This run uses the IHP SG13G2 PDK with a modified .lib file. The gates' delay, capacitance and power values were changed, so the results differ from those of the original IHP SG13G2. The other PDK files (.lef, .gds, wire RC) are unchanged.

[src/rtl/pipeline_hazard_controller_pkg.sv]
// Shared pipeline definitions: memory wait FSM encoding, register-zero constant
// and the control bundles used by the stall/flush logic.
package pipeline_hazard_controller_pkg;

    typedef enum logic {
        RUN      = 1'b0,
        MEM_WAIT = 1'b1
    } mem_state_e;

    localparam logic [4:0] REG_ZERO = 5'd0;

    typedef struct packed {
        logic pc_write;
        logic ifid_write;
        logic ifid_flush;
        logic idex_write;
        logic idex_flush;
        logic exmem_write;
        logic memwb_bubble;
    } hazard_ctrl_t;

    // Free-running pipeline: every register loads, nothing is squashed.
    localparam hazard_ctrl_t CTRL_RUN = '{
        pc_write:     1'b1,
        ifid_write:   1'b1,
        ifid_flush:   1'b0,
        idex_write:   1'b1,
        idex_flush:   1'b0,
        exmem_write:  1'b1,
        memwb_bubble: 1'b0
    };

    // Frozen pipeline filled with NOPs/bubbles, used while in reset.
    localparam hazard_ctrl_t CTRL_BUBBLE = '{
        pc_write:     1'b0,
        ifid_write:   1'b0,
        ifid_flush:   1'b1,
        idex_write:   1'b0,
        idex_flush:   1'b1,
        exmem_write:  1'b0,
        memwb_bubble: 1'b1
    };

endpackage

[src/rtl/pipeline_hazard_controller_mem_wait_timer.sv]
// Wait-state sequencer for multi-cycle data-memory accesses: holds the MEM
// stage for MEM_LATENCY-1 cycles per access, re-arming from RUN each time.
module mem_wait_timer
    import pipeline_hazard_controller_pkg::*;
#(
    parameter int MEM_LATENCY = 2
) (
    input  logic Clock,
    input  logic Reset,
    input  logic memreq,
    output logic MemStall
);

    localparam int WCNT_W      = $clog2(MEM_LATENCY) + 1;
    localparam int WAIT_INIT_I = (MEM_LATENCY > 1) ? (MEM_LATENCY - 2) : 0;
    localparam logic [WCNT_W-1:0] WAIT_INIT = WCNT_W'(WAIT_INIT_I);
    localparam logic HAS_WAIT = (MEM_LATENCY > 1);

    mem_state_e        state_q, state_d;
    logic [WCNT_W-1:0] wcnt_q, wcnt_d;
    logic              mem_stall_s;

    // Next-state and stall decode; memory is being reset alongside, so no stall in reset.
    always_comb begin
        state_d     = state_q;
        wcnt_d      = wcnt_q;
        mem_stall_s = 1'b0;
        case (state_q)
            RUN: begin
                if (memreq && HAS_WAIT) begin
                    mem_stall_s = 1'b1;
                    state_d     = MEM_WAIT;
                    wcnt_d      = WAIT_INIT;
                end else begin
                    state_d = RUN;
                end
            end
            MEM_WAIT: begin
                if (wcnt_q != WCNT_W'(0)) begin
                    mem_stall_s = 1'b1;
                    wcnt_d      = wcnt_q - WCNT_W'(1);
                end else begin
                    state_d = RUN;
                end
            end
            default: begin
                state_d = RUN;
                wcnt_d  = WCNT_W'(0);
            end
        endcase
        if (Reset) begin
            mem_stall_s = 1'b0;
        end else begin
            mem_stall_s = mem_stall_s;
        end
    end

    // FSM state and wait counter.
    always_ff @(posedge Clock) begin
        if (Reset) begin
            state_q <= RUN;
            wcnt_q  <= WCNT_W'(0);
        end else begin
            state_q <= state_d;
            wcnt_q  <= wcnt_d;
        end
    end

    assign MemStall = mem_stall_s;

endmodule

[src/rtl/pipeline_hazard_controller.sv]
// Central stall/flush sequencer for the 5-stage pipeline: prioritises memory
// wait states, taken branches and load-use hazards, and keeps statistics.
module pipeline_hazard_controller
    import pipeline_hazard_controller_pkg::*;
#(
    parameter int MEM_LATENCY = 2,
    parameter int CNT_W       = 32
) (
    input  logic             Clock,
    input  logic             Reset,
    input  logic             R_Enable_EX,
    input  logic [4:0]       rDest_EX,
    input  logic [4:0]       rs_ID,
    input  logic [4:0]       rt_ID,
    input  logic             UsesRs_ID,
    input  logic             UsesRt_ID,
    input  logic             Branch_Taken_EX,
    input  logic             R_Enable_MEM,
    input  logic             W_Enable_MEM,
    input  logic             Stat_Clear,
    output logic             PC_Write,
    output logic             IFID_Write,
    output logic             IFID_Flush,
    output logic             IDEX_Write,
    output logic             IDEX_Flush,
    output logic             EXMEM_Write,
    output logic             MEMWB_Bubble,
    output logic             MemStall,
    output logic [CNT_W-1:0] StallCycles,
    output logic [CNT_W-1:0] FlushCount
);

    function automatic logic [CNT_W-1:0] sat_inc(input logic [CNT_W-1:0] v);
        return (&v) ? v : (v + CNT_W'(1));
    endfunction

    logic             memreq_s;
    logic             mem_stall_s;
    logic             load_use_s;
    logic             stall_event_s;
    logic             flush_event_s;
    hazard_ctrl_t     ctrl_s;
    logic [CNT_W-1:0] stall_cnt_q, stall_cnt_d;
    logic [CNT_W-1:0] flush_cnt_q, flush_cnt_d;

    assign memreq_s = R_Enable_MEM | W_Enable_MEM;

    mem_wait_timer #(
        .MEM_LATENCY (MEM_LATENCY)
    ) u_mem_wait_timer (
        .Clock    (Clock),
        .Reset    (Reset),
        .memreq   (memreq_s),
        .MemStall (mem_stall_s)
    );

    assign load_use_s = R_Enable_EX && (rDest_EX != REG_ZERO) &&
                        ((UsesRs_ID && (rs_ID == rDest_EX)) ||
                         (UsesRt_ID && (rt_ID == rDest_EX)));

    // Only hazards that actually take effect are counted; a branch squashes the load-use.
    assign stall_event_s = !Reset && (mem_stall_s || (!Branch_Taken_EX && load_use_s));
    assign flush_event_s = !Reset && !mem_stall_s && Branch_Taken_EX;

    // Hazard priority: reset, memory wait, taken branch, load-use.
    always_comb begin
        ctrl_s = CTRL_RUN;
        if (Reset) begin
            ctrl_s = CTRL_BUBBLE;
        end else if (mem_stall_s) begin
            ctrl_s.pc_write     = 1'b0;
            ctrl_s.ifid_write   = 1'b0;
            ctrl_s.idex_write   = 1'b0;
            ctrl_s.exmem_write  = 1'b0;
            ctrl_s.memwb_bubble = 1'b1;
        end else if (Branch_Taken_EX) begin
            ctrl_s.ifid_flush = 1'b1;
            ctrl_s.idex_flush = 1'b1;
        end else if (load_use_s) begin
            ctrl_s.pc_write   = 1'b0;
            ctrl_s.ifid_write = 1'b0;
            ctrl_s.idex_flush = 1'b1;
        end else begin
            ctrl_s = CTRL_RUN;
        end
    end

    // Statistics next values: clear beats increment, counters saturate.
    always_comb begin
        stall_cnt_d = stall_cnt_q;
        flush_cnt_d = flush_cnt_q;
        if (Stat_Clear) begin
            stall_cnt_d = CNT_W'(0);
            flush_cnt_d = CNT_W'(0);
        end else begin
            if (stall_event_s) begin
                stall_cnt_d = sat_inc(stall_cnt_q);
            end else begin
                stall_cnt_d = stall_cnt_q;
            end
            if (flush_event_s) begin
                flush_cnt_d = sat_inc(flush_cnt_q);
            end else begin
                flush_cnt_d = flush_cnt_q;
            end
        end
    end

    // Statistics registers.
    always_ff @(posedge Clock) begin
        if (Reset) begin
            stall_cnt_q <= CNT_W'(0);
            flush_cnt_q <= CNT_W'(0);
        end else begin
            stall_cnt_q <= stall_cnt_d;
            flush_cnt_q <= flush_cnt_d;
        end
    end

    assign PC_Write     = ctrl_s.pc_write;
    assign IFID_Write   = ctrl_s.ifid_write;
    assign IFID_Flush   = ctrl_s.ifid_flush;
    assign IDEX_Write   = ctrl_s.idex_write;
    assign IDEX_Flush   = ctrl_s.idex_flush;
    assign EXMEM_Write  = ctrl_s.exmem_write;
    assign MEMWB_Bubble = ctrl_s.memwb_bubble;
    assign MemStall     = mem_stall_s;
    assign StallCycles  = stall_cnt_q;
    assign FlushCount   = flush_cnt_q;

endmodule

[config.mk]
export PLATFORM = ihp-sg13g2
export DESIGN_NAME = pipeline_hazard_controller
export DESIGN_NICKNAME = d
export VERILOG_FILES = /design/src/rtl/pipeline_hazard_controller_pkg.sv /design/src/rtl/pipeline_hazard_controller_mem_wait_timer.sv /design/src/rtl/pipeline_hazard_controller.sv
export SDC_FILE = /design/constraint.sdc
export NUM_CORES = 1
export LEC_CHECK = 0
export BUFFER_PORTS_ARGS = -buffer_cell sg13g2_buf_4
export CORE_UTILIZATION = 50
export DETAILED_ROUTE_END_ITERATION = 16
export LIB_FILES = /design/modified/sg13g2_stdcell_typ_1p20V_25C.lib
export PLACE_DENSITY_LB_ADDON = 0.2
export SLEW_MARGIN = 20
export SYNTH_ARGS = -nofsm -noshare
export SYNTH_HDL_FRONTEND = slang
export SYNTH_SLANG_ARGS = --single-unit
[constraint.sdc]
create_clock -name Clock -period 1.4 [get_ports Clock]
set_input_delay 0.21 -clock Clock [delete_from_list [all_inputs] [get_ports Clock]]
set_output_delay 0.21 -clock Clock [all_outputs]
set_load 0.02 [all_outputs]
[ihp-sg13g2_excerpts/config.mk]
# From ihp-sg13g2/config.mk (excerpt)
# A value set with ?= is a default, which the design's own settings replace.
export DONT_USE_CELLS += \
sg13g2_lgcp_1 \
sg13g2_sighold \
sg13g2_slgcp_1 \
sg13g2_dfrbp_2
export MIN_ROUTING_LAYER    ?= Metal2
export MAX_ROUTING_LAYER    ?= Metal5
[ihp-sg13g2_excerpts/tech.lef]
# From ihp-sg13g2/lef/sg13g2_tech.lef (excerpt)
LAYER Metal2
  TYPE ROUTING ;
  DIRECTION VERTICAL ;
  PITCH 0.48 ;
  WIDTH 0.20 ;
END Metal2
LAYER Metal3
  TYPE ROUTING ;
  DIRECTION HORIZONTAL ;
  PITCH 0.42 ;
  WIDTH 0.20 ;
END Metal3
LAYER Metal4
  TYPE ROUTING ;
  DIRECTION VERTICAL ;
  PITCH 0.48 ;
  WIDTH 0.20 ;
END Metal4
LAYER Metal5
  TYPE ROUTING ;
  DIRECTION HORIZONTAL ;
  PITCH 0.42 ;
  WIDTH 0.20 ;
END Metal5
# From ihp-sg13g2/lef/sg13g2_stdcell.lef (excerpt)
SITE CoreSite
  CLASS CORE ;
  SIZE 0.48 BY 3.78 ;
END CoreSite
[ihp-sg13g2_excerpts/setRC.tcl]
# From ihp-sg13g2/setRC.tcl (excerpt)
# kohm/um and pF/um, for estimates until the routed wires are extracted.
set_layer_rc -layer Metal2 -resistance 2.53519E-03 -capacitance 1.69121E-04
set_layer_rc -layer Metal3 -resistance 1.54329E-03 -capacitance 1.82832E-04
set_layer_rc -layer Metal4 -resistance 6.31424E-04 -capacitance 1.66454E-04
set_layer_rc -layer Metal5 -resistance 6.84051E-04 -capacitance 8.57431E-05
set_wire_rc -signal -resistance 2.07259E-03 -capacitance 1.73072E-04
set_wire_rc -clock -resistance 2.48603E-03 -capacitance 1.44812E-04
[ihp-sg13g2_excerpts/modified/cells.lib]
/* modified .lib (not the original values) */
/* Excerpt of the modified library that the flow read. Cells: for some kinds of gate, the type with
   the most total area after synthesis of the first run. Some cells of the worst setup path after
   synthesis of the first run are included. Some of that path's arcs have their delay table, with
   only the index points near the path's slews and loads. Further tables are examples, with their
   first few index points only. Other cells, attributes and tables are omitted. */
/* /design/modified/sg13g2_stdcell_typ_1p20V_25C.lib (modified) */
library (sg13g2_stdcell_typ_1p20V_25C) {
  delay_model : table_lookup;
  capacitive_load_unit (1,pf);
  leakage_power_unit : "1pW";
  time_unit : "1ns";
  voltage_unit : "1V";
  nom_voltage : 1.2;
  power_lut_template (POWER_7x7ds1) {
    variable_1 : input_transition_time;
    variable_2 : total_output_net_capacitance;
  }
  lu_table_template (TIMING_DELAY_7x7ds1) {
    variable_1 : input_net_transition;
    variable_2 : total_output_net_capacitance;
  }
  power_lut_template (passive_POWER_7x1ds1) {
    variable_1 : input_transition_time;
  }
  cell (sg13g2_a21oi_1) {
    area : 9.072;
    cell_leakage_power : 83.5682;
    pin (Y) {
      direction : "output";
      function : "!((A1*A2)+B1)";
      timing () {
        related_pin : "A2";
        timing_sense : negative_unate;
        timing_type : combinational;
        cell_rise (TIMING_DELAY_7x7ds1) {
          index_1 ("0.0186, 0.0966");
          index_2 ("0.001, 0.0234, 0.039");
          values ( \
            "0.0368135, 0.124922, 0.185455", \
            "0.0556934, 0.147157, 0.207784" \
          );
        }
      }
    }
    pin (A1) {
      direction : "input";
      capacitance : 0.00415921;
    }
    pin (A2) {
      direction : "input";
      capacitance : 0.0042083;
    }
    pin (B1) {
      direction : "input";
      capacitance : 0.00397204;
    }
  }
  cell (sg13g2_and4_1) {
    area : 14.5152;
    cell_leakage_power : 103.298;
    pin (X) {
      direction : "output";
      function : "(A*B*C*D)";
      timing () {
        related_pin : "A";
        timing_sense : positive_unate;
        timing_type : combinational;
        cell_rise (TIMING_DELAY_7x7ds1) {
          index_1 ("0.0186, 0.0966");
          index_2 ("0.001, 0.0234, 0.039");
          values ( \
            "0.0933021, 0.161253, 0.198619", \
            "0.117965, 0.186479, 0.223778" \
          );
        }
      }
    }
    pin (A) {
      direction : "input";
      capacitance : 0.00319919;
    }
    pin (B) {
      direction : "input";
      capacitance : 0.00336932;
    }
    pin (C) {
      direction : "input";
      capacitance : 0.00336311;
    }
    pin (D) {
      direction : "input";
      capacitance : 0.00337385;
    }
  }
  cell (sg13g2_buf_1) {
    area : 7.2576;
    cell_leakage_power : 75.0156;
    pin (X) {
      direction : "output";
      function : "A";
    }
    pin (A) {
      direction : "input";
      capacitance : 0.00334982;
    }
  }
  cell (sg13g2_buf_8) {
    area : 23.5872;
    pin (X) {
      direction : "output";
      function : "A";
      timing () {
        related_pin : "A";
        timing_sense : positive_unate;
        timing_type : combinational;
        cell_fall (TIMING_DELAY_7x7ds1) {
          index_1 ("0.0186, 0.0966");
          index_2 ("0.001, 0.1872, 0.312");
          values ( \
            "0.0579975, 0.118297, 0.151158", \
            "0.0921822, 0.153595, 0.186511" \
          );
        }
      }
    }
    pin (A) {
      direction : "input";
      capacitance : 0.0126774;
    }
  }
  cell (sg13g2_dfrbpq_1) {
    area : 48.9888;
    cell_leakage_power : 342.046;
    pin (Q) {
      direction : "output";
      function : "IQ";
      timing () {
        related_pin : "CLK";
        timing_sense : non_unate;
        timing_type : rising_edge;
        cell_rise (TIMING_DELAY_7x7ds1) {
          index_1 ("0.0186, 0.0966");
          index_2 ("0.001, 0.0234, 0.039");
          values ( \
            "0.101603, 0.144011, 0.172167", \
            "0.126024, 0.168806, 0.197037" \
          );
        }
      }
    }
    pin (CLK) {
      direction : "input";
      capacitance : 0.00409913;
      internal_power () {
        rise_power (passive_POWER_7x1ds1) {
          index_1 ("0.0186, 0.0966");
          values ( \
            "0.0113782, 0.0109803" \
          );
        }
      }
    }
    pin (D) {
      direction : "input";
      capacitance : 0.00210104;
    }
    pin (RESET_B) {
      direction : "input";
      capacitance : 0.00752826;
    }
    ff (IQ,IQN) {
      clear : "RESET_B'";
      clocked_on : "CLK";
      next_state : "D";
    }
  }
  cell (sg13g2_inv_1) {
    area : 5.4432;
    cell_leakage_power : 32.7617;
    pin (Y) {
      direction : "output";
      function : "!(A)";
      timing () {
        related_pin : "A";
        timing_sense : negative_unate;
        timing_type : combinational;
        cell_rise (TIMING_DELAY_7x7ds1) {
          index_1 ("0.0186, 0.0966");
          index_2 ("0.0234, 0.039");
          values ( \
            "0.0899907, 0.135825", \
            "0.135022, 0.182683" \
          );
        }
      }
    }
    pin (A) {
      direction : "input";
      capacitance : 0.00398576;
    }
  }
  cell (sg13g2_mux2_1) {
    area : 18.144;
    cell_leakage_power : 130.56;
    pin (X) {
      direction : "output";
      function : "(!S*A0)+(S*A1)";
      timing () {
        related_pin : "A0";
        timing_sense : positive_unate;
        timing_type : combinational;
        cell_rise (TIMING_DELAY_7x7ds1) {
          index_1 ("0.0186, 0.0966, 0.174");
          index_2 ("0.001, 0.0234");
          values ( \
            "0.0567666, 0.107509", \
            "0.0822841, 0.133266", \
            "0.0996486, 0.151272" \
          );
        }
      }
    }
    pin (A0) {
      direction : "input";
      capacitance : 0.0030308;
    }
    pin (A1) {
      direction : "input";
      capacitance : 0.00314422;
    }
    pin (S) {
      direction : "input";
      capacitance : 0.00550484;
    }
  }
  cell (sg13g2_nand2b_2) {
    area : 14.5152;
    pin (Y) {
      direction : "output";
      function : "!(!A_N*B)";
      timing () {
        related_pin : "B";
        timing_sense : negative_unate;
        timing_type : combinational;
        cell_fall (TIMING_DELAY_7x7ds1) {
          index_1 ("0.0966, 0.174");
          index_2 ("0.001, 0.0468");
          values ( \
            "0.0485484, 0.170376", \
            "0.0602434, 0.206255" \
          );
        }
      }
    }
    pin (A_N) {
      direction : "input";
      capacitance : 0.00228767;
    }
    pin (B) {
      direction : "input";
      capacitance : 0.00584029;
    }
  }
  cell (sg13g2_nand3_1) {
    area : 9.072;
    cell_leakage_power : 83.6974;
    pin (Y) {
      direction : "output";
      function : "!(A*B*C)";
    }
    pin (A) {
      direction : "input";
      capacitance : 0.00299496;
    }
    pin (B) {
      direction : "input";
      capacitance : 0.00312987;
    }
    pin (C) {
      direction : "input";
      capacitance : 0.00309834;
    }
  }
  cell (sg13g2_nor2_1) {
    area : 7.2576;
    cell_leakage_power : 79.6066;
    pin (Y) {
      direction : "output";
      function : "!(A+B)";
      internal_power () {
        related_pin : "B";
        rise_power (POWER_7x7ds1) {
          index_1 ("0.0186, 0.0966, 0.174");
          index_2 ("0.001, 0.0234");
          values ( \
            "0.00218997, 0.00259958", \
            "0.00210819, 0.00235125", \
            "0.00225926, 0.00232957" \
          );
        }
      }
    }
    pin (A) {
      direction : "input";
      capacitance : 0.00416573;
    }
    pin (B) {
      direction : "input";
      capacitance : 0.00399911;
    }
  }
  cell (sg13g2_nor3_1) {
    area : 9.072;
    pin (Y) {
      direction : "output";
      function : "!(A+B+C)";
      timing () {
        related_pin : "B";
        timing_sense : negative_unate;
        timing_type : combinational;
        cell_fall (TIMING_DELAY_7x7ds1) {
          index_1 ("0.0186, 0.0966, 0.174");
          index_2 ("0.001, 0.0234, 0.039");
          values ( \
            "0.0166897, 0.0468545, 0.0671958", \
            "0.0338735, 0.0752831, 0.0971254", \
            "0.0435455, 0.0968101, 0.122393" \
          );
        }
      }
    }
    pin (A) {
      direction : "input";
      capacitance : 0.00412504;
    }
    pin (B) {
      direction : "input";
      capacitance : 0.0041405;
    }
    pin (C) {
      direction : "input";
      capacitance : 0.0039713;
    }
  }
  cell (sg13g2_o21ai_1) {
    area : 9.072;
    cell_leakage_power : 93.7136;
    pin (Y) {
      direction : "output";
      function : "!((A1+A2)*B1)";
      timing () {
        related_pin : "A1";
        timing_sense : negative_unate;
        timing_type : combinational;
        cell_rise (TIMING_DELAY_7x7ds1) {
          index_1 ("0.0186, 0.0966");
          index_2 ("0.001, 0.0234");
          values ( \
            "0.0501311, 0.16772", \
            "0.0715112, 0.192024" \
          );
        }
      }
    }
    pin (A1) {
      direction : "input";
      capacitance : 0.00394471;
    }
    pin (A2) {
      direction : "input";
      capacitance : 0.0039085;
    }
    pin (B1) {
      direction : "input";
      capacitance : 0.00375527;
    }
  }
  cell (sg13g2_or3_1) {
    area : 12.7008;
    cell_leakage_power : 84.1269;
    pin (X) {
      direction : "output";
      function : "(A+B+C)";
      timing () {
        related_pin : "C";
        timing_sense : positive_unate;
        timing_type : combinational;
        cell_fall (TIMING_DELAY_7x7ds1) {
          index_1 ("0.0186, 0.0966");
          index_2 ("0.001, 0.0234");
          values ( \
            "0.078848, 0.131152", \
            "0.0989135, 0.151673" \
          );
        }
      }
    }
    pin (A) {
      direction : "input";
      capacitance : 0.00339844;
    }
    pin (B) {
      direction : "input";
      capacitance : 0.0033112;
    }
    pin (C) {
      direction : "input";
      capacitance : 0.00314803;
    }
  }
  cell (sg13g2_tiehi) {
    area : 7.2576;
    cell_leakage_power : 51.0982;
    pin (L_HI) {
      direction : "output";
      function : "1";
    }
  }
  cell (sg13g2_xnor2_1) {
    area : 14.5152;
    cell_leakage_power : 120.756;
    pin (Y) {
      direction : "output";
      function : "!(A^B)";
      timing () {
        related_pin : "A";
        timing_sense : non_unate;
        timing_type : combinational;
        cell_rise (TIMING_DELAY_7x7ds1) {
          index_1 ("0.0186, 0.0966");
          index_2 ("0.001, 0.0234");
          values ( \
            "0.041341, 0.141675", \
            "0.0622727, 0.166123" \
          );
        }
      }
      internal_power () {
        related_pin : "B";
        rise_power (POWER_7x7ds1) {
          index_1 ("0.0186, 0.0966, 0.174");
          index_2 ("0.001, 0.0234, 0.039");
          values ( \
            "0.00803421, 0.00800082, 0.00781854", \
            "0.00769364, 0.00785287, 0.00781418", \
            "0.00769928, 0.00786695, 0.00781141" \
          );
        }
      }
    }
    pin (A) {
      direction : "input";
      capacitance : 0.0069148;
    }
    pin (B) {
      direction : "input";
      capacitance : 0.00625862;
    }
  }
}
# results with the modified .lib
**The excerpt's cells in the synthesized netlist of the first run**

Instances and area:

| cell | count | area of all instances (µm²) |
|---|---|---|
| dfrbpq_1 | 67 | 3282.2 |
| nor2_1 | 51 | 370.1 |
| xnor2_1 | 22 | 319.3 |
| a21oi_1 | 31 | 281.2 |
| nand3_1 | 26 | 235.9 |
| nor3_1 | 21 | 190.5 |
| and4_1 | 11 | 159.7 |
| inv_1 | 28 | 152.4 |
| mux2_1 | 7 | 127.0 |
| or3_1 | 9 | 114.3 |
| buf_1 | 15 | 108.9 |
| o21ai_1 | 12 | 108.9 |
| buf_8 | 1 | 23.6 |
| nand2b_2 | 1 | 14.5 |
| tiehi | 1 | 7.3 |
| other types (22) | 131 | 1493.2 |
| all cells | 434 | 6989.0 |

**Worst setup path after synthesis of the first run, arc by arc**

No wires, ideal clock.

- Kind: input-to-reg
- Arrival at the input port: 0.2100 ns

Arc by arc:

| cell | arc | edge in and out | input slew (ns) | output load (pF) | arc delay (ns) |
|---|---|---|---|---|---|
| nor3_1 | B to Y | rise to fall | 0.0000 | 0.0144 | 0.0291 |
| a21oi_2 | B1 to Y | fall to rise | 0.0370 | 0.0311 | 0.0923 |
| nand2b_2 | B to Y | rise to fall | 0.1032 | 0.0076 | 0.0673 |
| inv_1 | A to Y | fall to rise | 0.0500 | 0.0343 | 0.1407 |
| a221oi_1 | C1 to Y | rise to fall | 0.1560 | 0.0038 | 0.0482 |
| buf_2 | A to X | fall to fall | 0.0580 | 0.0266 | 0.1050 |
| or4_1 | C to X | fall to fall | 0.0493 | 0.0125 | 0.1546 |
| buf_8 | A to X | fall to fall | 0.0507 | 0.0339 | 0.0828 |
| buf_16 | A to X | fall to fall | 0.0268 | 0.0374 | 0.0676 |
| or3_1 | C to X | fall to fall | 0.0214 | 0.0041 | 0.0869 |
| a21oi_1 | A2 to Y | fall to rise | 0.0270 | 0.0021 | 0.0431 |

- Arrival time: 1.1276 ns
- Data required time: 1.3204 ns
- Setup slack: 0.1928 ns

# results with the modified .lib
==> metrics.md, run 1 <==
| Metric | Value |
|---|---|
| TritonCTS buffer count | 17 |
| Max-fanout violation count | 1 |
| Final Cell Area | 9290 um^2 |
| Setup Buffers After CTS | 0 |
| Crit share post-route | 93.9% |
| Post-Syn Instances | approximately 430 |
| Status | finished, violations left |
| Final WL | 14400 um |
| Std-Cell Rows | 30 |
| First-pass GRT wire length | 23100 um |
| Max-cap violations | 0 |
| Worst Hold Class | in2reg |
| Vias in the first global route | approximately 3500 |
| Finished Layout Cells | 629 |
| Die area | 23500 um^2 |
| Cell taking the most area after synthesis | dfrbpq_1 |
| Worst-path clk slew | 30 ps |
| Yosys reg bits | 67 |
| Setup slack at placement | 82.6 ps |
| Detail-routed net length per standard cell | 22.8 um |
| Placed cells | 600 |
| Gr usage total | under 10% |
| Dpl cell area | 8820 um^2 |
| Post-Syn Area per Cell | roughly 16 um^2 |
| Die W | 153 um |
| Static Leakage | 0.251 uW |
| Final setup viols | 0 |
| Biggest area contributors in the synthesized netlist | dfrbpq_1, nor2_1, xnor2_1, a21oi_1, nand3_1 |
| IO Count | 96 |
| Worst-Margin Slew | 294 ps |
| Top cell type's share of synthesized area | 47.0% |
| Synth Cell Area | 6990 um^2 |
| Pin count of the biggest net entering global routing | 17 |
| Total power divided by cell area | 527 nW/um^2 |
| Tapcell count | 0 |
| Simple-Gate Fraction of Synth Area | between 20 and 30% |
| Proportion of synthesized area in mux cells | 1.82% |
| Type of the worst setup path | reg2out |
| Root buffer cell | buf_4 |
| Critical Path Slowest Stage Cell | dfrbpq_1 |
| Hold_ws | 24.6 ps |
| Largest family of logic cells by synthesized area | simple AND/OR/NAND/NOR gates |
| Drt via density | 5.72 |
| Worst-Skew Late Latency | 370 ps |
| DRC | 0 |
| Slew margin rel. | 88.3% |
| Core area | 13300 um^2 |
| Worst Setup Slack, final | approximately 85 ps |
| Detailed Routing Iterations Pass 1 | 4 |
| Initial Utilization | 52.4% |
| Worst Path Required | between 1000 and 1500 ps |
| Aggregate global routing overflow | 0 |
| CP Launch Type | flip-flop |
| Area growth, synth to finish | 32.9% |
| Final net count | 642 |
| Hold Vio Cnt, Final | 0 |
| Final min period | 1320 ps |
| Clk buf depth | 2 |
| Post-synthesis xor/xnor area fraction | 7.89% |
| Peak VDD IR | 6.37 mV |
| Worst path top cell family by delay | simple AND/OR/NAND/NOR gates |
| Violated checks | fanout limit |
| Post-DP HPWL | 11600 um |
| Post-synthesis compound-gate area fraction | 8.15% |
| CP Cell Sequence | nor2b_1 > a21oi_2 > buf_1 > or2_1 > nor2_1 > buf_4 |
| TritonCTS clock tree | built |
| Worst path buffer plus inverter count | 2 |
| Share of cells above drive strength 1 | 20.3% |
| Post-synthesis sequential area ratio | about 47% |
| FMAX | 0.760 GHz |
| CTS H-Tree Depth | 4 |
| Chip height | 153 um |
| IO Port Bufs | 95 |
| CP max stage delay | about 140 ps |
| Crit. End Element | output port |
| ANT nets after route | 0 |
| Vias post-DR | 3600 |
| Setup TNS | 0 ps |
| Setup Skew | around 6.5 ps |
| RSZ-0062 raised after global routing | false |
| Yosys warns | 1 |
| Antenna cell count | 0 |
| Filler cells | 640 |
| Ys flop type | dfrbpq_1 |
| CTS sink cnt | 67 |
| Initial antenna violation count | 0 |
| DRT iter0 DRCs | 275 |
| CP max FO | 6 |
| Final Max Tran Viols | 0 |
| Arrival time at the worst endpoint | 1110 ps |
| Synth unique cells | 37 |
| GP Congestion | 0.524 |
==> synthesized netlist by cell type (7+ instances only) <==
library cell and instances:
or3_1 9, nand2_1 20, inv_1 28, a21oi_1 31
nor3_1 21, nor2_1 51, and2_1 14, and4_1 11
a21o_1 11, nand3_1 26, dfrbpq_1 67, xnor2_1 22
mux2_1 7, xor2_1 16, o21ai_1 12, nand4_1 19
buf_1 15, nor4_1 15
==> worst paths after layout <==
| kind | slack [ps] | startpoint | cells past startpoint | end |
|---|---|---|---|---|
| min reg2reg | 200 | FlushCount[21] | 2 | FlushCount[21] |
| max | 80 | u_mem_wait_timer.state_q | 6 | PC_Write |
| min | 20 | W_Enable_MEM | 4 | u_mem_wait_timer.wcnt_q[1] |
| max reg2reg | 110 | StallCycles[10] | 6 | StallCycles[27] |
==> report_power, final <==
group,total [uW],switching (uW),internal [uW]
Combinational,283,165,118
Clock,1930,742,1190
Sequential,2680,4.22,2670
Total,4890,912,3980
==> cells in the final DEF (no fill, tap or decap), drive strengths merged, types with 2 or more instances in the layout <==
cell type and n:
nand3 26, nor2 51, nor4 17, or3 10, and2 14, o21ai 12, tiehi 67, mux2 7
a21o 11, or2 7, nand3b 3, a21oi 32, inv 41, xnor2 22, nor3 22, or4 5
dfrbpq 67, and4 12, and3 2, nor2b 3, buf 140, nand4 19, nand2 20, xor2 16
==> sequential cells by signal, summed over array words and instances, names as in the netlist <==
signal	cells
FlushCount	32
u_mem_wait_timer.state_q	1
StallCycles	32
u_mem_wait_timer.wcnt_q	2
==> kinds of logic after synthesis <==
family	after synthesis
and+or+nand+nor	212
DFF	67
AOI/OAI and AO/OA	57
buffers and inverters	52
xor gates and xnor gates	38
muxes	7
other	1
==> per-stage QoR <==
step	total power (uW)	utilization, %
after floorplan	2860	-
after global placement	2980	66.1
after detailed placement	2980	66.1
after CTS	4920	69.6
after global routing	5030	69.6
final	4890	69.6
==> worst register-to-register path, stage by stage (launching register included) <==
cell      delay (ps)
dfrbpq_1         170
and4_2           180
nand4_1          240
nor4_2           240
and4_1           200
nand3_1          110
a21oi_1           70
==> cell type report <==
class,count,area [um^2],share of cell area [%]
multi-input combinational,314,3310,35.6
sequential,67,3280,35.3
timing repair buffer,123,1600,17.2
tie,67,486,5.24
clock buffer,17,392,4.22
inverter,28,154,1.66
clock inverter,13,70.8,0.762
==> per-layer routing <==
metal | vias to the layer above | wire (um) | share of wire (%) | track usage (%)
Metal5 | - | 41 | 0.29 | 0
Metal4 | 7 | 404 | 2.8 | 0
Metal3 | 107 | 5990 | 42 | 12.6
Metal2 | 1604 | 7930 | 55 | 23.3
Metal1 | 1882 | - | - | -
==> repair_timing <==
item                       CTS  global route
gates resized for setup      1             2
setup endpoints to repair    2             3
hold buffers                 0             0
pin swaps                    0             2
No activity file was read; power rests on OpenSTA's default activity.
==> run 2: changes to the inputs <==
Settings changed: SETUP_SLACK_MARGIN set to 0.15.
# results with the modified .lib
==> run 2 against run 1 <==
Against the previous run: the run still ends with fanout limit unresolved; die area unchanged; clock-buffer cell count unchanged; final area up 2.5%; clock skew down 2.4 ps; wire length up 2.4%; sequential share of layout area down 0.86 points.
==> metrics.md, run 2 (same netlist as run 1, synthesis figures left out) <==
| Metric | Value |
|---|---|
| Drt via density | 5.67 |
| Peak VDD IR | 6.08 mV |
| Worst Hold Launch | R_Enable_MEM |
| RSZ-0062 raised after global routing | true |
| IO Port Bufs | 95 |
| Worst R2R Path Depth | 7 |
| CP Launch Type | flip-flop |
| Hold Path Depth | 4 |
| Setup TNS | 0 ps |
| CP max FO | 3 |
| Setup Skew | 4.15 ps |
| Detailed Routing Iterations Pass 1 | 5 |
| Int Power | between 4000 and 5000 uW |
| Status | finished, violations left |
| GP Congestion | approximately 0.52 |
| Post-DP HPWL | 11600 um |
| Initial Utilization | 52.4% |
| GR peak layer | Metal2 |
| Crit share post-route | 92.1% |
| Clock group share of total power | 39.2% |
| Aggregate global routing overflow | 0 |
| Tapcell count | 0 |
| RR Endpoint | StallCycles[18] |
| Core area | 13300 um^2 |
| Max-cap violations | 0 |
| Combinational cell fraction of total power | 6.5% |
| Most common cell after layout, fill and taps aside | buf_4 |
| Worst-path clk slew | 30 ps |
| Detail-routed net length per standard cell | 22.8 um |
| Final Max Tran Viols | 0 |
| Share of cells above drive strength 1 | 22.6% |
| Die W | roughly 150 um |
| CTS sink cnt | 67 |
| Switching Fraction | 18.7% |
| Worst Hold Class | in2reg |
| Final min period | about 1300 ps |
| Worst Path Required | 1190 ps |
| Final setup viols | 0 |
| Setup slack at placement | 82.6 ps |
| Hold Path Sink | u_mem_wait_timer.wcnt_q[1] |
| TritonCTS buffer count | 17 |
| Gr usage total | 8.70% |
| Total power divided by cell area | 518 nW/um^2 |
| CTS H-Tree Depth | 4 |
| Grt Metal3 use | 12.6% |
| Crit. End Element | output port |
| Metal2 Track Usage GR | 23.6% |
| Commonest cells after routing, fill and taps aside | buf_4, tiehi, dfrbpq_1 |
| Initial antenna violation count | 0 |
| Grt Metal4 use | 0% |
| First-pass GRT wire length | roughly 23000 um |
| IO Count | 96 |
| Hold Vio Cnt, Final | 0 |
| Seq pwr share | 54.3% |
| Clk buf depth | 2 |
| Type of the worst setup path | reg2out |
| Area growth, synth to finish | 36.3% |
| Worst-Margin Slew | 251 ps |
| Final WL | 14700 um |
| Hold-fix buffers at CTS | 0 |
| TritonCTS clock tree | built |
| Max-fanout violation count | 1 |
| Static Leakage | 0.242 uW |
| Die area | roughly 23000 um^2 |
| Worst Setup Slack, final | 110 ps |
| Violated checks | fanout limit |
| DRT iter0 DRCs | 303 |
| Std-Cell Rows | 30 |
| Antenna cell count | 0 |
| FF-to-FF Start | StallCycles[1] |
| DRC | 0 |
| FMAX | 0.775 GHz |
| Worst-Skew Late Latency | ~370 ps |
| Psw | slightly above 900 uW |
| Vias in the first global route | between 3000 and 4000 |
| Reg2Reg Setup Slack | 230 ps |
| ANT nets after route | 0 |
| Vias post-DR | around 3700 |
| Root buffer cell | buf_4 |
| Final net count | 659 |
| Chip height | 153 um |
| Arrival time at the worst endpoint | 1080 ps |
| Pin count of the biggest net entering global routing | 17 |
| Slew margin rel. | 90.0% |
## run 2: cell type report
cell class                      count  area, um^2
Fill cell                         619        3810
Clock buffer                       17         392
Clock inverter                     13        70.8
Timing Repair Buffer              140        1780
Inverter                           28         163
Multi-Input combinational cell    314        3350
Tie cell                           67         486
Sequential cell                    67        3280
## run 2: through the flow
stage,hold WS (ps),total power [uW],area (um^2),std cells,util [%]
6_report,28.1,4930,9520,646,71.4
5_1_grt,9.50,5070,9520,646,71.4
4_1_cts,11.3,4950,9410,639,70.6
3_5_place_dp,197,2980,8820,600,66.1
3_3_place_gp,198,2980,8820,600,66.1
2_1_floorplan,197,2860,7470,500,-
## run 2: worst max-delay path by stage
stage / from / to / slack, ps / depth (start not counted)
floorplan: R_Enable_MEM / StallCycles[13] / 190 / 11
global placement: rDest_EX[0] / StallCycles[26] / 110 / 8
detailed placement: rDest_EX[4] / StallCycles[26] / 80 / 8
CTS: u_mem_wait_timer.state_q / PC_Write / 120 / 7
global route: u_mem_wait_timer.state_q / PC_Write / 50 / 7
finish: u_mem_wait_timer.state_q / PC_Write / 110 / 7
## run 2: timing repair
action                     4_1_cts  5_1_grt
setup endpoints to repair        8       40
setup buffers                    9        7
pin swaps                        6        6
resized for setup               14       10
gates cloned                     0        0
## run 2: layer usage
metal	wire length [um]	part of all wire, %	up-vias
Metal4	399	2.7	2
Metal1	-	-	1920
Metal5	1	0.0068	-
Metal3	6070	41	102
Metal2	8240	56	1636
## run 2: power by group through the flow
stage          Sequential, uW  Combinational [uW]  Clock (uW)
2_1_floorplan            2710                 150           0
3_3_place_gp             2700                 275           0
3_5_place_dp             2710                 280           0
4_1_cts                  2680                 311        1960
5_1_grt                  2680                 343        2050
6_report                 2680                 321        1930
## run 2: worst max-delay path: stages (launching register included)
cell and delay, ps:
dfrbpq_2 140, nor2b_2 80, a21oi_2 50, buf_2 80
buf_2 70, or2_2 120, nor2_2 90, buf_8 90
==> run 3: changes to the inputs <==
Settings changed: CORE_UTILIZATION 50 to 30.
# results with the modified .lib
==> run 3 against run 2 <==
Against the previous run: the run still ends with fanout limit unresolved; critical path depth is 1 lower; non-clock buffer count unchanged; register-to-register slack improved by 30 ps; via count is 5.8% lower; maximum frequency increased by 8.6%; global-route usage shrank 2.9 points.
==> metrics.md, run 3 (same netlist as run 1, synthesis figures left out) <==
| Metric | Value |
|---|---|
| Type of the worst setup path | reg2out |
| IO Port Bufs | 95 |
| Crit. End Element | output port |
| Total power divided by cell area | around 640 nW/um^2 |
| Tapcell count | 0 |
| Share of cells above drive strength 1 | a little over a fifth |
| TritonCTS clock tree | built |
| Drt via density | 5.34 |
| Metal2 wire length | 8600 um |
| Area growth, synth to finish | 40.6% |
| Die W | about 190 um |
| Root buffer cell | buf_8 |
| GP Congestion | 0.504 |
| Clk buf depth | 2 |
| Worst-Margin Slew | approximately 260 ps |
| ANT nets after route | 0 |
| Status | finished, violations left |
| DRT iter0 DRCs | 167 |
| Core area | 23000 um^2 |
| CTS H-Tree Depth | 4 |
| Final setup viols | 0 |
| Detail-routed net length per standard cell | 22.8 um |
| Worst path buffer plus inverter count | 2 |
| Pin count of the biggest net entering global routing | 17 |
| Vias in the first global route | 3547 |
| Critical Path Slowest Stage Cell | dfrbpq_1 |
| Hold Vio Cnt, Final | 0 |
| Crit share post-route | a little over four fifths |
| Std-Cell Rows | 40 |
| Arrival time at the worst endpoint | 980 ps |
| Filler cells | 1438 |
| CP max stage delay | 150 ps |
| Static Leakage | about 0.75 uW |
| DRC | 0 |
| Worst Hold Class | in2reg |
| RSZ-0062 raised after global routing | true |
| Storage cell area | 3290 um^2 |
| Final WL | 14700 um |
| Commonest cells after routing, fill and taps aside | buf_4, tiehi, dfrbpq_1 |
| Metal3 WL | 5970 um |
| Post-DP HPWL | 11600 um |
| CP Launch Type | flip-flop |
| CP max FO | 5 |
| Max-cap violations | 0 |
| Worst-Skew Late Latency | 330 ps |
| First-pass GRT wire length | 23300 um |
| Vias post-DR | 3447 |
| Die area | 35200 um^2 |
| Peak VDD IR | 10.6 mV |
| Post-layout util | 42.7% |
| Initial antenna violation count | 0 |
| Final net count | around 660 |
| Gr usage total | 5.80% |
| CP Cell Sequence | nor2b_2 > a21oi_2 > buf_1 > or2_1 > nor2_1 > buf_4 |
| Worst path top cell family by delay | simple AND/OR/NAND/NOR gates |
| Most common cell after layout, fill and taps aside | buf_4 |
| Setup TNS | 0 ps |
| Area of the multi-input gates | between 3000 and 4000 um^2 |
| Chip height | 188 um |
| CTS sink cnt | 67 |
| Slew margin rel. | 89.5% |
| Aggregate global routing overflow | 0 |
| Max-fanout violation count | 1 |
| TritonCTS buffer count | 17 |
| Antenna cell count | 0 |
| Final min period | 1190 ps |
| Metal4 WL | 130 um |
| Violated checks | fanout limit |
| Worst Path Required | 1190 ps |
| Initial Utilization | 30.4% |
| Detailed Routing Iterations Pass 1 | 4 |
| Setup Skew | 10.6 ps |
| FMAX | 0.842 GHz |
| Worst Setup Slack, final | roughly 210 ps |
| Worst-path clk slew | 30 ps |
| Final Max Tran Viols | 0 |
| Setup slack at placement | between 90 and 100 ps |
| IO Count | 96 |
run 3: worst paths after layout:
kind,slack [ps],from,endpoint,cells past startpoint
max,210,u_mem_wait_timer.state_q,PC_Write,6
min,20,Reset,u_mem_wait_timer.wcnt_q[0],2
max reg2reg,260,FlushCount[14],FlushCount[10],8
min reg2reg,200,FlushCount[21],FlushCount[21],2
run 3: cell type report:
class,instances,area share [%]
multi-input cells,314,33.7
flip-flops and latches,67,33.5
repair buffers,140,17.9
clock buffers,17,7.63
tie cells,67,4.95
inverters,28,1.57
clock inverters,13,0.720
run 3: layer usage:
metal	GRT usage (%)	share of wire, %	vias up
Metal1	-	-	1915
Metal2	15.3	59	1488
Metal3	8.70	41	44
Metal4	0	0.88	0
Metal5	0	0	-
run 3: repair_timing:
action / 4_1_cts / 5_1_grt
hold buffers: 0 / 0
pin swaps: 1 / 10
endpoints found under the setup margin: 2 / 33
setup buffers: 2 / 8
resized for setup: 2 / 13
hold endpoints to repair: 0 / 0
run 3: worst register-to-register path, delay by kind of cell (launching register included):
kind / cells / stage delay, ps
xor gates and xnor gates: 1 / 80
and+or+nand+nor: 5 / 610
buffers and inverters: 2 / 220
DFF: 1 / 160
run 3: report_power, final:
part / switching [uW] / internal, uW
logic: 162 / 127
registers: 5.98 / 2680
clock network: 965 / 2340
total: 1130 / 5140
run 3: metrics by stage:
stage,power (uW),hold slack [ps],cell area [um^2],instances
after floorplan,2860,197,7470,500
after global placement,2980,200,8890,606
after detailed placement,2990,192,8890,606
after CTS,6330,0.0167,9730,638
after global routing,6450,9.16,9820,646
final,6280,17.9,9820,646
